--- src/rtl/seg7_pkg.sv ---
`default_nettype none
// ============================================================================
//  Module   : seg7_pkg
//  Purpose  : Shared constants for the 5-position 7-segment scan display:
//             active-low glyphs {g,f,e,d,c,b,a} and position-index types.
//  Revision : 1.0  initial release
// ============================================================================
package seg7_pkg;

    localparam int NUM_POS = 5;            // sign + 4 digits
    localparam int IDX_W   = 3;

    typedef logic [IDX_W-1:0] pos_idx_t;

    localparam pos_idx_t POS_UNITS = 3'd0;
    localparam pos_idx_t POS_SIGN  = 3'd4;  // also the last position in the scan

    // Active-low glyphs, bit order {g,f,e,d,c,b,a}
    localparam logic [6:0] SEG_0     = 7'h40;
    localparam logic [6:0] SEG_1     = 7'h79;
    localparam logic [6:0] SEG_2     = 7'h24;
    localparam logic [6:0] SEG_3     = 7'h30;
    localparam logic [6:0] SEG_4     = 7'h19;
    localparam logic [6:0] SEG_5     = 7'h12;
    localparam logic [6:0] SEG_6     = 7'h02;
    localparam logic [6:0] SEG_7     = 7'h78;
    localparam logic [6:0] SEG_8     = 7'h00;
    localparam logic [6:0] SEG_9     = 7'h10;
    localparam logic [6:0] SEG_E     = 7'h06;
    localparam logic [6:0] SEG_MINUS = 7'h3F;
    localparam logic [6:0] SEG_BLANK = 7'h7F;

endpackage
`default_nettype wire

--- src/rtl/seg7_if.sv ---
`default_nettype none
// ============================================================================
//  Module   : seg7_if
//  Purpose  : Value/control inputs and display drive outputs of the scanner.
//             master = value producer / board side, slave = seg7_scan.
//  Revision : 1.0  initial release
// ============================================================================
interface seg7_if;
    import seg7_pkg::*;

    logic [15:0]        dec;    // packed BCD, [15:12] thousands .. [3:0] units
    logic               neg;    // 1 = negative
    logic               load;   // single-cycle capture strobe
    logic               lz_en;  // leading-zero blanking enable (live)
    logic [NUM_POS-1:0] an;     // anodes, active-low, an[4] = sign
    logic [6:0]         seg;    // segments {g,f,e,d,c,b,a}, active-low
    logic               dp;     // decimal point, active-low

    modport master (output dec, neg, load, lz_en, input  an, seg, dp);
    modport slave  (input  dec, neg, load, lz_en, output an, seg, dp);

endinterface
`default_nettype wire

--- src/rtl/seg7_decode.sv ---
`default_nettype none
// ============================================================================
//  Module   : seg7_decode
//  Purpose  : Combinational BCD nibble to active-low 7-segment glyph lookup.
//             Nibbles above 9 show 'E' and ignore the blank request, so a
//             corrupt digit is never hidden.
//  Revision : 1.0  initial release
// ============================================================================
module seg7_decode
    import seg7_pkg::*;
(
    input  wire logic [3:0] i_digit,
    input  wire logic       i_blank,
    output logic      [6:0] o_seg
);

    // Glyph lookup; invalid digits override blanking
    always_comb begin
        o_seg = SEG_E;
        case (i_digit)
            4'd0: o_seg = SEG_0;
            4'd1: o_seg = SEG_1;
            4'd2: o_seg = SEG_2;
            4'd3: o_seg = SEG_3;
            4'd4: o_seg = SEG_4;
            4'd5: o_seg = SEG_5;
            4'd6: o_seg = SEG_6;
            4'd7: o_seg = SEG_7;
            4'd8: o_seg = SEG_8;
            4'd9: o_seg = SEG_9;
            default: o_seg = SEG_E;
        endcase
        if (i_blank && (i_digit <= 4'd9)) begin
            o_seg = SEG_BLANK;
        end
    end

endmodule
`default_nettype wire

--- src/rtl/seg7_scan.sv ---
`default_nettype none
// ============================================================================
//  Module   : seg7_scan
//  Purpose  : Time-multiplexed driver for a 5-position common-anode display
//             (sign + 4 BCD digits) with leading-zero blanking, invalid-digit
//             indication and an all-anodes-off gap at every position change.
//  Revision : 1.0  initial release
// ============================================================================
module seg7_scan
    import seg7_pkg::*;
#(
    parameter int CLK_DIV   = 50000,   // clk cycles per position, 2..2^20
    parameter int BLANK_CYC = 1        // anode-off cycles per position, < CLK_DIV
) (
    input  wire logic clk,
    input  wire logic rst_n,
    seg7_if.slave     disp
);

    localparam int DIV_W = $clog2(CLK_DIV);
    localparam logic [DIV_W-1:0] c_DIV_LAST = DIV_W'(CLK_DIV - 1);
    localparam logic [DIV_W-1:0] c_BLANK    = DIV_W'(BLANK_CYC);

    logic [15:0]        r_sh_dec;
    logic               r_sh_neg;
    logic [DIV_W-1:0]   r_div;
    pos_idx_t           r_idx;
    logic [6:0]         r_glyph;   // glyph for the position currently dwelling
    logic [NUM_POS-1:0] r_an;
    logic [6:0]         r_seg;
    logic               r_dp;

    pos_idx_t           w_idx_nxt;
    logic [3:0]         w_digit;
    logic               w_lz_zero;
    logic [6:0]         w_dec_seg;
    logic [6:0]         w_glyph;

    assign w_idx_nxt = (r_idx == POS_SIGN) ? POS_UNITS : r_idx + 3'd1;

    // Select the digit entering next and whether it and all higher digits are zero
    always_comb begin
        w_digit   = 4'h0;
        w_lz_zero = 1'b0;
        case (w_idx_nxt)
            3'd0: w_digit = r_sh_dec[3:0];
            3'd1: begin
                w_digit   = r_sh_dec[7:4];
                w_lz_zero = (r_sh_dec[15:4] == 12'h000);
            end
            3'd2: begin
                w_digit   = r_sh_dec[11:8];
                w_lz_zero = (r_sh_dec[15:8] == 8'h00);
            end
            3'd3: begin
                w_digit   = r_sh_dec[15:12];
                w_lz_zero = (r_sh_dec[15:12] == 4'h0);
            end
            default: begin
                w_digit   = 4'h0;
                w_lz_zero = 1'b0;
            end
        endcase
    end

    seg7_decode u_decode (
        .i_digit (w_digit),
        .i_blank (disp.lz_en && w_lz_zero),
        .o_seg   (w_dec_seg)
    );

    // Sign position: minus only for a nonzero magnitude, so -0 reads as 0
    assign w_glyph = (w_idx_nxt == POS_SIGN)
                   ? ((r_sh_neg && (r_sh_dec != 16'h0000)) ? SEG_MINUS : SEG_BLANK)
                   : w_dec_seg;

    // Shadow register for the displayed value
    always_ff @(posedge clk or negedge rst_n) begin
        if (!rst_n) begin
            r_sh_dec <= 16'h0000;
            r_sh_neg <= 1'b0;
        end else if (disp.load) begin
            r_sh_dec <= disp.dec;
            r_sh_neg <= disp.neg;
        end
    end

    // Dwell divider and position index; the next glyph is latched from the
    // pre-load shadow on the advance edge so a coincident load waits a position
    always_ff @(posedge clk or negedge rst_n) begin
        if (!rst_n) begin
            r_div   <= '0;
            r_idx   <= POS_UNITS;
            r_glyph <= SEG_0;
        end else if (r_div == c_DIV_LAST) begin
            r_div   <= '0;
            r_idx   <= w_idx_nxt;
            r_glyph <= w_glyph;
        end else begin
            r_div   <= r_div + 1'b1;
        end
    end

    // Output drive: segments only move while anodes are forced off
    always_ff @(posedge clk or negedge rst_n) begin
        if (!rst_n) begin
            r_an  <= '1;
            r_seg <= SEG_BLANK;
            r_dp  <= 1'b1;
        end else begin
            r_dp <= 1'b1;
            if (r_div < c_BLANK) begin
                r_an  <= '1;
                r_seg <= r_glyph;
            end else begin
                r_an  <= ~(NUM_POS'(1) << r_idx);
            end
        end
    end

    assign disp.an  = r_an;
    assign disp.seg = r_seg;
    assign disp.dp  = r_dp;

endmodule
`default_nettype wire

--- src/flat_wrapper.sv ---
// flat-port wrapper written by rule: the top's interface ports become plain ports
module seg7_scan_flat import seg7_pkg::*;
#(
    parameter int CLK_DIV   = 50000,                                      
    parameter int BLANK_CYC = 1                                                   
)
  (clk, rst_n, disp_dec, disp_neg, disp_load, disp_lz_en, disp_an, disp_seg, disp_dp);
  seg7_if disp_i ();
  input  wire logic clk;
  input  wire logic rst_n;
  input wire logic [$bits(disp_i.dec)-1:0] disp_dec;
  input wire logic [$bits(disp_i.neg)-1:0] disp_neg;
  input wire logic [$bits(disp_i.load)-1:0] disp_load;
  input wire logic [$bits(disp_i.lz_en)-1:0] disp_lz_en;
  output wire logic [$bits(disp_i.an)-1:0] disp_an;
  output wire logic [$bits(disp_i.seg)-1:0] disp_seg;
  output wire logic [$bits(disp_i.dp)-1:0] disp_dp;
  assign disp_i.dec = disp_dec;
  assign disp_i.neg = disp_neg;
  assign disp_i.load = disp_load;
  assign disp_i.lz_en = disp_lz_en;
  assign disp_an = disp_i.an;
  assign disp_seg = disp_i.seg;
  assign disp_dp = disp_i.dp;
  seg7_scan #(.CLK_DIV(CLK_DIV), .BLANK_CYC(BLANK_CYC)) u_core (.clk(clk), .rst_n(rst_n), .disp(disp_i));
endmodule
--- config.mk ---
export PLATFORM = ihp-sg13g2
export DESIGN_NAME = seg7_scan_flat
export DESIGN_NICKNAME = d
export VERILOG_FILES = /design/src/rtl/seg7_pkg.sv /design/src/rtl/seg7_if.sv /design/src/rtl/seg7_decode.sv /design/src/rtl/seg7_scan.sv /design/src/flat_wrapper.sv
export SDC_FILE = /design/constraint.sdc
export NUM_CORES = 1
export LEC_CHECK = 0
export BUFFER_PORTS_ARGS = -buffer_cell sg13g2_buf_2
export CORE_MARGIN = 20
export CORE_UTILIZATION = 25
export CTS_CLUSTER_DIAMETER = 120
export CTS_CLUSTER_SIZE = 6
export DETAILED_ROUTE_END_ITERATION = 7
export PLACE_DENSITY_LB_ADDON = 0.05
export SETUP_SLACK_MARGIN = 0.3
export SYNTH_ARGS = -nofsm -noshare
export SYNTH_HDL_FRONTEND = slang
export SYNTH_SLANG_ARGS = --single-unit
--- constraint.sdc ---
create_clock -name clk -period 3.7 [get_ports clk]
set_clock_uncertainty 0.2 [all_clocks]
set_input_delay 0.74 -clock clk [delete_from_list [all_inputs] [get_ports clk]]
set_output_delay 0.74 -clock clk [all_outputs]
set_load 0.02 [all_outputs]
## After elaboration in Yosys (flattened, before gate mapping)

Memories as Yosys holds them, arrays and structs flattened.
Index checks and enable logic that the tools add are counted.

- Add/subtract/negate cells: 2
- $lt $le $gt $ge: 2
- Eq/ne operators: 6
- Shift-type cells: 1
- Multiplexer cells: 8
- Bitwise gates (word level): 1
- Reduce and logical (&&, ||, !) cells: 8

Operators by type and width:

| kind | number |
|---|---|
| 7-bit two-way mux | 3 |
| 16-bit by 1-bit adder with 16-bit output (second input constant) | 1 |
| 16-bit == test (second input constant) | 1 |
| 16-bit by 1-bit less-than comparator with 1-bit output (second input constant) | 1 |
| 16-bit two-way mux | 1 |
| 4-bit case mux with 4 select lines | 1 |
| 16-bit nonzero test | 1 |
| 12-bit logical NOT | 1 |
| 8-bit logical NOT | 1 |
| 3-bit by 2-bit == test with 1-bit output (second input constant) | 2 |
| 3-bit == test (second input constant) | 2 |
| 5-bit two-way mux | 1 |
| 5-bit inverter | 1 |
| 1-bit by 3-bit left shift with 5-bit output (first input constant) | 1 |
| 4-bit less-or-equal comparator (second input constant) | 1 |
| 4-bit logical NOT | 1 |
| 3-bit by 1-bit adder with 3-bit output (second input constant) | 1 |
| 3-bit by 1-bit == test with 1-bit output (second input constant) | 1 |
| 1-bit logical AND | 3 |
| 3-bit logical NOT | 1 |
| 3-bit two-way mux | 1 |
| 1-bit case mux with 3 select lines | 1 |

- Register bits: 55
- ROM bits: 112
- Input port bits: 21
- Output and inout port bits: 13
- Word-level logic and storage cells: 36
- Memories: 1

Memory list:

| name | words | bits a word | rd ports | clocked after memory_dff | wr ports | line | source |
|---|---|---|---|---|---|---|---|
| (no name shown) | 16 | 7 | 1 | 0 | 0 | seg7_decode.sv:20 | `case (i_digit)` |

## Longest topological paths before layout

Gate-level depths: netlist (run 1).

- Depth in word-level cells: 8
- Mapped depth: 8
- Depth with buffers taken out: 6

## Hierarchy

Synthesis (run 1) repeated with hierarchy kept, for this count alone.

- Cells, all modules: 257
- Area total of the unflattened synthesis: 4971.3 um2

Modules (own cells, without submodules):

| module | instances | cells an instance | area an instance (um2) | seq. area each (um2) |
|---|---|---|---|---|
| seg7_scan | 1 | 230 | 4708.2 | 2694.4 |
| seg7_decode | 1 | 27 | 263.1 | 0.0 |

## Worst setup path after synthesis (run 1)

No wires, ideal clock.

- Path type: input to register
- Start: input port disp_load
- End: register u_core.r_sh_dec[12]
- Setup time: 0.122 ns
- Data arrival time: 1.335 ns
- Data required time: 3.378 ns
- Path slack: 2.043 ns
- Stages: 3
- Path buffers: 2
- Cell sequence: buf_1 -> buf_1 -> mux2_1

RTL lines:

| item | line | source |
|---|---|---|
| from (decl) | flat_wrapper.sv:13 | `input wire logic [$bits(disp_i.load)-1:0] disp_load;` |
| to (signal assigned) | seg7_scan.sv:83 | `r_sh_dec <= disp.dec;` |
| to (decl) | seg7_scan.sv:24 | `logic [15:0] r_sh_dec;` |

No word-level cell between the ends.

## Final worst setup path (run 1)

- Start: register u_core.r_idx[0]
- End: register u_core.r_glyph[6]

- Cells in the longest elaborated chain, start to end: 8
- Elaborated cells between the ends (all ways): 16
- Those cells by class: add/sub (1); order compare (1); eq/ne (5); mux (5); reduce/logical (3); memory (1)

RTL lines:

| item | line | source |
|---|---|---|
| from (decl) | seg7_scan.sv:27 | `pos_idx_t r_idx;` |
| from (signal assigned) | seg7_scan.sv:97 | `r_idx <= w_idx_nxt;` |
| 3-bit by 1-bit adder with 3-bit output or 3-bit == test (tied branches) | seg7_scan.sv:39 | `assign w_idx_nxt = (r_idx == POS_SIGN) ? POS_UNITS : r_idx + 3'd1;` |
| 3-bit two-way mux * | seg7_scan.sv:39 |  |
| 3-bit by 2-bit == test with 1-bit output (tied with other cells) | seg7_scan.sv:45 | `case (w_idx_nxt)` |
| 4-bit case mux with 4 select lines or 1-bit case mux with 3 select lines (tied branches) | seg7_scan.sv:45 |  |
| 4-bit less-or-equal comparator or 1-bit logical AND (tied branches) | seg7_decode.sv:33, seg7_scan.sv:68 |  |
| 1-bit logical AND | seg7_decode.sv:33 | `if (i_blank && (i_digit <= 4'd9)) begin` |
| 7-bit two-way mux | seg7_decode.sv:33 |  |
| 7-bit two-way mux * | seg7_scan.sv:74 | `? ((r_sh_neg && (r_sh_dec != 16'h0000)) ? SEG_MINUS : SEG_BLANK)` |
| to (signal assigned) | seg7_scan.sv:98 | `r_glyph <= w_glyph;` |
| to (decl) | seg7_scan.sv:28 | `logic [6:0] r_glyph;` |

Every way passes the cells marked *; elsewhere a longest branch is shown, timed or not.
A chain may end at the register's enable or synchronous reset.

==> results of run 1 <==
[Yosys cell counts (all sizes together)]
cell    number  area, µm²
xor2         7        102
a21o         6       76.2
a21oi       17        192
nand3        9       81.6
nor2        23        167
nor3         6       61.7
a22oi        8       86.8
tiehi        1       7.26
nand2b       1       9.07
or4          1       14.5
nor4        10        142
o21ai       12        109
or3          3       39.9
xnor2       10        145
dfrbpq      55       2690
nand2       16        120
and4         1       14.5
inv         23        125
nand4        4       43.5
mux2        23        417
or2          1       9.07
buf         11        138
nand3b       1       12.7
nor2b        3       30.8
a221oi       4       58.1
[report_power, final]
part / internal (µW) / total [µW] / switching [µW]
clock: 180 / 325 / 145
sequential: 805 / 814 / 8.93
combinational: 30.4 / 60.7 / 30.2
total: 1020 / 1200 / 184
[kinds of logic after synthesis]
family	Yosys count	synth area share
buf+inv	34	0.0537
other cells	1	0.00148
simple gates	79	0.152
mux	23	0.0852
compound gates	47	0.107
flops	55	0.550
xor+xnor	17	0.0504
[cells in the final DEF, fill, tap and decap left out, types with 2 or more instances in the layout]
cell type,synthesis,routed
a21o_1,6,6
xnor2_1,10,10
nor4_2,3,3
nor4_1,7,7
nor2b_1,2,2
buf_1,4,20
nand3_1,9,9
dfrbpq_1,55,55
buf_8,2,9
a21oi_1,10,10
mux2_1,23,23
xor2_1,7,7
a22oi_1,8,8
nand4_1,4,4
o21ai_1,12,12
inv_1,23,24
a21oi_2,7,7
nor2_1,23,23
nand2_1,15,15
buf_2,2,32
or3_1,2,2
a221oi_1,4,4
nor3_1,5,5
[worst max-delay path, delay by kind of cell (launching register included)]
family          cells  cell delay (ns)
buf+inv             2             0.39
compound gates      3             0.43
flops               1             0.21
simple gates        1             0.09
mux                 2             0.34
[layout make-up]
cell class / instances / area (µm²)
fillers: 1294 / 13600
flip-flops and latches: 55 / 2690
multi-input cells: 166 / 1930
repair buffers: 52 / 435
clock buffers: 9 / 212
inverters: 23 / 125
tie cells: 1 / 7.26
clock inverters: 1 / 5.44
[sequential cells by signal, indices dropped and copies added, names as in the netlist]
signal	count
u_core.r_sh_dec	16
u_core.disp.an	5
u_core.r_sh_neg	1
u_core.r_div	16
u_core.disp.seg	7
u_core.r_idx	3
u_core.r_glyph	7
[metal layers]
layer   up-vias  GRT usage  wire length (µm)
Metal5        -          0                 0
Metal4        0          0                 3
Metal3        2     0.0726              4520
Metal2      835     0.0869              4290
Metal1     1036          -                 -
[through the flow]
stage,cell area (µm²),cells
3_3_place_gp,5190,297
6_report,5410,307
2_1_floorplan,4900,256
3_5_place_dp,5190,297
5_1_grt,5410,307
4_1_cts,5410,307
[how the worst min path moves through the flow]
stage	from	end	slack, ns	depth (start not counted)
5_1_grt	u_core.r_glyph[0]$_DFFE_PN0P_	u_core.disp.seg[0]$_DFFE_PN1N_	0.1	1
2_1_floorplan	u_core.r_glyph[0]$_DFFE_PN0P_	u_core.disp.seg[0]$_DFFE_PN1N_	0.05	1
3_5_place_dp	u_core.r_glyph[0]$_DFFE_PN0P_	u_core.disp.seg[0]$_DFFE_PN1N_	0.06	1
6_report	u_core.r_glyph[0]$_DFFE_PN0P_	u_core.disp.seg[0]$_DFFE_PN1N_	0.07	1
3_3_place_gp	u_core.r_glyph[0]$_DFFE_PN0P_	u_core.disp.seg[0]$_DFFE_PN1N_	0.06	1
4_1_cts	u_core.r_glyph[0]$_DFFE_PN0P_	u_core.disp.seg[0]$_DFFE_PN1N_	0.08	1
==> flow_summary.ini, run 1 <==
[sta]
setup_violations = 0
hold_viol_final = 0
post-route-min-period_ns = 1.79
drv_fanout = 0
rsz0062_at_grt = false
tightest_slew_ns = 0.421
whs_ns = 0.0746
report.final.slew_viol_count = 0
fin_setup_tns_ns = 0
max_slew_margin = 0.832
max_freq_mhz = 557
fin_ws_ns = 1.91
min_period_over_period = 0.485

[floorplanning]
die_x_um = 180
dieArea_mm2 = 0.0324
io-pin-count = 34
start_util = 0.258
rows = 36
core_area_mm2 = 0.0190
fp.dieH_um = 180
num_tap_cells = 0

[synth]
postSynthCellCount = 256
syn_area_mm2 = 0.00490
ys_seq_elements = 55
yosys_warnings = 1
ys_seq_area_frac = 0.550
avgSynthCellArea_um2 = 19.1
synth_nets = 277
synth_cell_type_count = 34

[pwr]
peakVddDrop_mv = 2.83
total_power_uw = 1200
power_per_cell_area_mw_per_mm2 = 222
p_leak_uw = 0.870

[detailed_routing]
viasPerCell = 6.10
drtPass1Iterations = 3
via_count = 1873
drc = 0
wl_per_cell_um = 28.7
route.antenna.remaining_nets = 0
drt_iter0_drc = 70
finalWirelength_um = 8810

[global_routing]
grt_pass1_wl_um = 13800
grt_util_all_layers = 0.0396
grt_antenna_before_repair = 0
grt_pass1_vias = 2119
grt_max_degree = 9
globalRouteOverflowTotal = 0

[clock_tree]
cts.clk_slew.worst_paths_ns = 0.03
root_buffer = buf_8
insertion_delay_ns = 0.18
cts_tree = built
cts_hold_buf = 0
cts_max_path_buffers = 2
cts_buffers = 9
htree_levels = 3
cts_resized = 0
cts.sinks = 55
postCtsSetupBuffers = 0

[worst_setup_path]
reg2regPathDepth = 8
start_kind = flip-flop
crit_required_ns = 3.53
critPathCaptureType = flip-flop
arrival_ns = 1.63
crit_chain = buf_1, mux2_1, a22oi_1, a21o_1, buf_1, nor2_1, mux2_1, a221oi_1
endpoint = u_core.r_glyph[6]$_DFFE_PN1P_
worstSetupStartpoint = u_core.r_idx[0]$_DFFE_PN0P_
r2r-end = u_core.r_glyph[6]$_DFFE_PN1P_
rrSetupSlack_ns = 1.91
crit_fanout = 8
critPathKind = flip-flop to flip-flop
reg2reg_from = u_core.r_idx[0]$_DFFE_PN0P_
critPathMaxStageDelay_ns = 0.22
cpMaxStageDelayCell = buf_1

[status]
outcome = completed

[placed_design]
dp.final_hpwl_um = 6820
io_buffers = 32
place_ws_ns = 1.75
gp_congestion = 0.494

[finish]
fin_nets = 329
utilization = 0.285
n_antenna_cell = 0
drive_gt1_frac = 0.179
syn2layout_area_growth_pct = 10.5

[flow_run]
maxCapViolations = 0

[min_path]
hold_class = flip-flop to flip-flop
No activity file was read; power rests on OpenSTA's default activity.
==> run 2, diff against run 1 <==
- ABC_AREA: not set -> 1
- clock period: 3.7 -> 1.8 ns (I/O delays scaled with it)
==> run 2 against run 1 <==
Compared with the run above:
- hold slack lost 0.0048 ns
- flip-flop and latch count is the same
- first-iteration DRC count shrank 1.4%
- clock power grew 54%
- sequential power grew 100%
- critical path type unchanged
- critical endpoint is now u_core.r_glyph[4]$_DFFE_PN0P_
==> flow_summary.ini, run 2 <==
[clock_tree]
cts.clk_slew.worst_paths_ns = 0.06
root_buffer = buf_4
htree_levels = 3
cts_tree = built
insertion_delay_ns = 0.25
cts_hold_buf = 0
cts.sinks = 55
cts_buffers = 9
cts_max_path_buffers = 2

[finish]
final_cell_area_mm2 = 0.00576
drive_gt1_frac = 0.226
final_cell_mix = buf_1, inv_1, dfrbpq_1, buf_2, nand2_1
finalNonFillerCells = 403
syn2layout_area_growth_pct = 22.6
fin_nets = 419
reg.largest.list = u_core.r_div x16, u_core.r_sh_dec x16
n_antenna_cell = 0
final_common_cell = buf_1

[worst_setup_path]
cpMaxStageDelayCell = dfrbpq_2
start_kind = flip-flop
critPathMaxStageDelay_ns = 0.24
critPathKind = flip-flop to flip-flop
rrSetupSlack_ns = 0.32
crit_fanout = 7
timing.critical_path.mode_cell = buf_1
arrival_ns = 1.40
crit_chain = xor2_1, buf_1, buf_1, nor3_2, nor2b_2, nor2_2, a21oi_2, buf_1, buf_2, nand2_2, a22oi_1
critPathCaptureType = flip-flop
crit_required_ns = 1.72

[pwr]
power_per_cell_area_mw_per_mm2 = 398
peakVddDrop_mv = 2.42
p_leak_uw = 0.788

[sta]
fin_ws_ns = 0.321
hold_viol_final = 0
tightest_slew_ns = 0.263
max_freq_mhz = 676
report.final.slew_viol_count = 0
post-route-min-period_ns = 1.48
rsz0062_at_grt = true
max_slew_margin = 0.895
min_period_over_period = 0.822
drv_fanout = 0
setup_violations = 0
fin_setup_tns_ns = 0

[status]
outcome = completed

[synth]
synth_top_area_share = 0.573
synth_cell_type_count = 23
yosys_warnings = 1
synth_nets = 318
ys_seq_elements = 55
ys_seq_area_frac = 0.573
syn_area_mm2 = 0.00470
yosys-top-cells-area = dfrbpq_1, inv_1, nand2_1
yosys.area.top_type = dfrbpq_1
synth_commonest_cells = inv_1, dfrbpq_1, nand2_1
ys_dominant_reg_cell = dfrbpq_1
avgSynthCellArea_um2 = 15.8
postSynthCellCount = 297
yosysMostFrequentCell = inv_1

[floorplanning]
rows = 35
io-pin-count = 34
die_x_um = 177
start_util = 0.260
num_tap_cells = 0
fp.dieH_um = 177
core_area_mm2 = 0.0181
dieArea_mm2 = 0.0314

[placed_design]
dp.final_hpwl_um = 7010
place_ws_ns = 0.160
placed_cell_area_mm2 = 0.00518
gp_congestion = 0.485
io_buffers = 32
dp_cells = 352

[min_path]
hold_class = primary input to flip-flop

[detailed_routing]
route.antenna.remaining_nets = 0
finalWirelength_um = 9220
drt_iter0_drc = 69
drc = 0
via_count = 2166
wl_per_cell_um = 22.9
drtPass1Iterations = 4
viasPerCell = 5.37

[global_routing]
grt_pass1_wl_um = 14000
grt_max_degree = 9
grt_util_all_layers = 0.0405
grt_antenna_before_repair = 0
grt_pass1_vias = 2218
globalRouteOverflowTotal = 0

[flow_run]
maxCapViolations = 0
run 2: changes by cell type after synthesis, sizes merged, moves of 9 or more:
cell,previous run,this run
a21oi,17,8
inv,23,60
mux2,23,6
nand2,16,47
nor3,6,16
o21ai,12,25
run 2: what timing repair did:
action,4_1_cts,5_1_grt
resized for setup,5,32
pin swaps,7,17
setup buffers,14,21
endpoints found under the setup margin,9,16
run 2: routing by layer:
metal / vias up / GRT usage / wire length (µm)
Metal5: - / 0 / 0
Metal4: 0 / 0 / 137
Metal3: 33 / 0.0677 / 4090
Metal2: 924 / 0.0975 / 4990
Metal1: 1209 / - / -
run 2: worst max-delay path, delay by kind of cell, from the launching register on:
family          cells  cell delay [ns]
flops               1             0.24
compound gates      2             0.14
buf+inv             4             0.33
xor+xnor            1             0.20
simple gates        4             0.24
run 2: path summary, 6_finish.rpt:
check                                              startpoint                               to  depth (start not counted)
worst max-delay path              u_core.r_idx[0]$_DFFE_PN0P_    u_core.r_glyph[4]$_DFFE_PN0P_                         11
worst min-delay path                             disp_dec[10]  u_core.r_sh_dec[10]$_DFFE_PN0P_                          3
worst max register to register    u_core.r_idx[0]$_DFFE_PN0P_    u_core.r_glyph[4]$_DFFE_PN0P_                         11
worst min register to register  u_core.r_glyph[2]$_DFFE_PN0P_   u_core.disp.seg[2]$_DFFE_PN1N_                          1
max in group asynchronous                               rst_n    u_core.r_glyph[0]$_DFFE_PN0P_                          3
min in group asynchronous                               rst_n  u_core.r_sh_dec[10]$_DFFE_PN0P_                          1
run 2: through the flow:
step / hold slack [ns] / utilization / total power (µW)
floorplan: 0.0390 / - / 1730
detailed placement: 0.0483 / 0.286 / 1790
global placement: 0.0497 / 0.286 / 1790
finish: 0.0698 / 0.318 / 2290
CTS: 0.0504 / 0.303 / 2300
global route: 0.0382 / 0.318 / 2380
run 2: layout make-up:
cell class	count	area, µm²
clock buffer	15	174
multi-input combinational	176	1750
fill	1242	12300
inverter	60	339
sequential	55	2700
tie	1	7.26
timing repair buffer	95	784
clock inverter	1	5.44
run 2: cells by family after synthesis:
logic type	Yosys count	synth area share
AO/OA/AOI/OAI	40	0.0798
XOR/XNOR	6	0.0185
buffers and inverters	65	0.0772
flip-flops	55	0.573
multiplexers	6	0.0231
other	1	0.00154
AND/OR/NAND/NOR	124	0.227
run 2: power by group:
| part | internal [µW] | switching [µW] | total, µW |
|---|---|---|---|
| sequential | 1650 | 13.7 | 1660 |
| combinational | 60.3 | 72.0 | 132 |
| clock | 224 | 275 | 499 |
==> run 3, diff against run 2 <==
- ABC_AREA: 1 -> 0
- clock period: 1.8 -> 1.5 ns (I/O delays scaled with it)
==> run 3 against run 2 <==
Compared with the run above:
- die area is 3.2% higher
- hold slack better by 0.0049 ns
- via count is 4.0% lower
- final cell count is 11% lower
- total power is 34% higher
- clock power is 75% higher
- first-iteration DRC count is 1.4% lower
==> flow_summary.ini, run 3 (synthesis gave the netlist of run 1 again) <==
[floorplanning]
core_area_mm2 = 0.0190
dieArea_mm2 = 0.0324
num_tap_cells = 0
fp.dieH_um = 180
io-pin-count = 34
start_util = 0.258
rows = 36
die_x_um = 180

[sta]
max_slew_margin = 0.898
report.final.slew_viol_count = 0
whs_ns = 0.0747
fin_ws_ns = 0.0806
min_period_over_period = 0.946
drv_fanout = 0
rsz0062_at_grt = true
post-route-min-period_ns = 1.42
setup_violations = 0
max_freq_mhz = 705
tightest_slew_ns = 0.256
hold_viol_final = 0
fin_setup_tns_ns = 0

[detailed_routing]
viasPerCell = 5.81
drtPass1Iterations = 4
wl_per_cell_um = 26.9
route.antenna.remaining_nets = 0
wl_metal4_um = 110
via_count = 2079
wl_metal3_um = 4700
finalWirelength_um = 9640
drc = 0
drt-metal2-wl_um = 4830
drt_iter0_drc = 68

[clock_tree]
cts.clk_slew.worst_paths_ns = 0.04
cts.sinks = 55
root_buffer = buf_8
htree_levels = 3
cts_max_path_buffers = 2
insertion_delay_ns = 0.18
cts_tree = built
cts_buffers = 9

[global_routing]
grt_util_all_layers = 0.0426
grt_max_degree = 9
grt_antenna_before_repair = 0
globalRouteOverflowTotal = 0
grt_pass1_wl_um = 15000
grt_pass1_vias = 2226

[finish]
final_cell_mix = buf_2, buf_1, dfrbpq_1, inv_1, mux2_1
final_common_cell = buf_2
fin_nets = 374
syn2layout_area_growth_pct = 26.8
drive_gt1_frac = 0.355
utilization = 0.327
finalNonFillerCells = 358
n_antenna_cell = 0
reg.largest.list = u_core.r_div x16, u_core.r_sh_dec x16

[worst_setup_path]
crit_fanout = 8
critPathCaptureType = flip-flop
crit_required_ns = 1.34
critPathKind = flip-flop to flip-flop
arrival_ns = 1.26
start_kind = flip-flop

[pwr]
p_leak_uw = 0.834
peakVddDrop_mv = 3.99
power_per_cell_area_mw_per_mm2 = 494

[flow_run]
maxCapViolations = 0

[placed_design]
place_ws_ns = 0.0114
gp_congestion = 0.497
dp.final_hpwl_um = 7330
io_buffers = 32
dp_cells = 316

[status]
outcome = completed

[min_path]
hold_class = flip-flop to flip-flop
==> run 3: layout make-up <==
type / instances / area, µm²
Inverter: 23 / 127
Tie cell: 1 / 7.26
Clock inverter: 1 / 5.44
Fill cell: 1250 / 12800
Sequential cell: 55 / 2720
Timing Repair Buffer: 97 / 1010
Clock buffer: 15 / 256
Multi-Input combinational cell: 166 / 2090
==> run 3: report_power, final <==
part	total (µW)	switching, µW	internal [µW]
Sequential	2010	25.5	1990
Clock	874	383	489
Combinational	183	83.9	99.1
==> run 3: metrics by stage <==
step | instance area (µm²) | power (µW)
after detailed placement | 5440 | 2190
after global placement | 5440 | 2190
after CTS | 5990 | 3090
final | 6210 | 3070
after global routing | 6210 | 3200
after floorplan | 4970 | 2120
==> run 3: critical path: stages, from the launching register on <==
cell and delay (ns):
dfrbpq_2 0.19, buf_8 0.08, mux2_1 0.15, a22oi_1 0.11, a21o_2 0.18, buf_1 0.09, nor2_2 0.03, mux2_1 0.11
a221oi_1 0.13
==> run 3: routing by layer <==
layer   share of wire  GRT usage
Metal2           0.50     0.0976
Metal3           0.49     0.0751
Metal4          0.011          0
Metal5              0          0
==> run 3: final timing paths <==
check / from / end / slack [ns] / depth (start not counted)
worst max-delay path: u_core.r_idx[0]$_DFFE_PN0P_ / u_core.r_glyph[6]$_DFFE_PN1P_ / 0.08 / 8
max in group asynchronous: rst_n / u_core.r_idx[2]$_DFFE_PN0P_ / 0.60 / 2
worst min register to register: u_core.r_glyph[3]$_DFFE_PN0P_ / u_core.disp.seg[3]$_DFFE_PN1N_ / 0.07 / 1
worst max register to register: u_core.r_idx[0]$_DFFE_PN0P_ / u_core.r_glyph[6]$_DFFE_PN1P_ / 0.08 / 8
min in group asynchronous: rst_n / u_core.disp.seg[4]$_DFFE_PN1N_ / 0.27 / 2
worst min-delay path: u_core.r_glyph[3]$_DFFE_PN0P_ / u_core.disp.seg[3]$_DFFE_PN1N_ / 0.07 / 1
==> run 3: timing repair <==
item / CTS / global route
setup buffers: 16 / 10
setup endpoints to repair: 32 / 33
resized for setup: 37 / 24
pin swaps: 18 / 28
endpoints found under the hold margin: 0 / 0
hold buffers: 0 / 0
gates cloned: 0 / 0
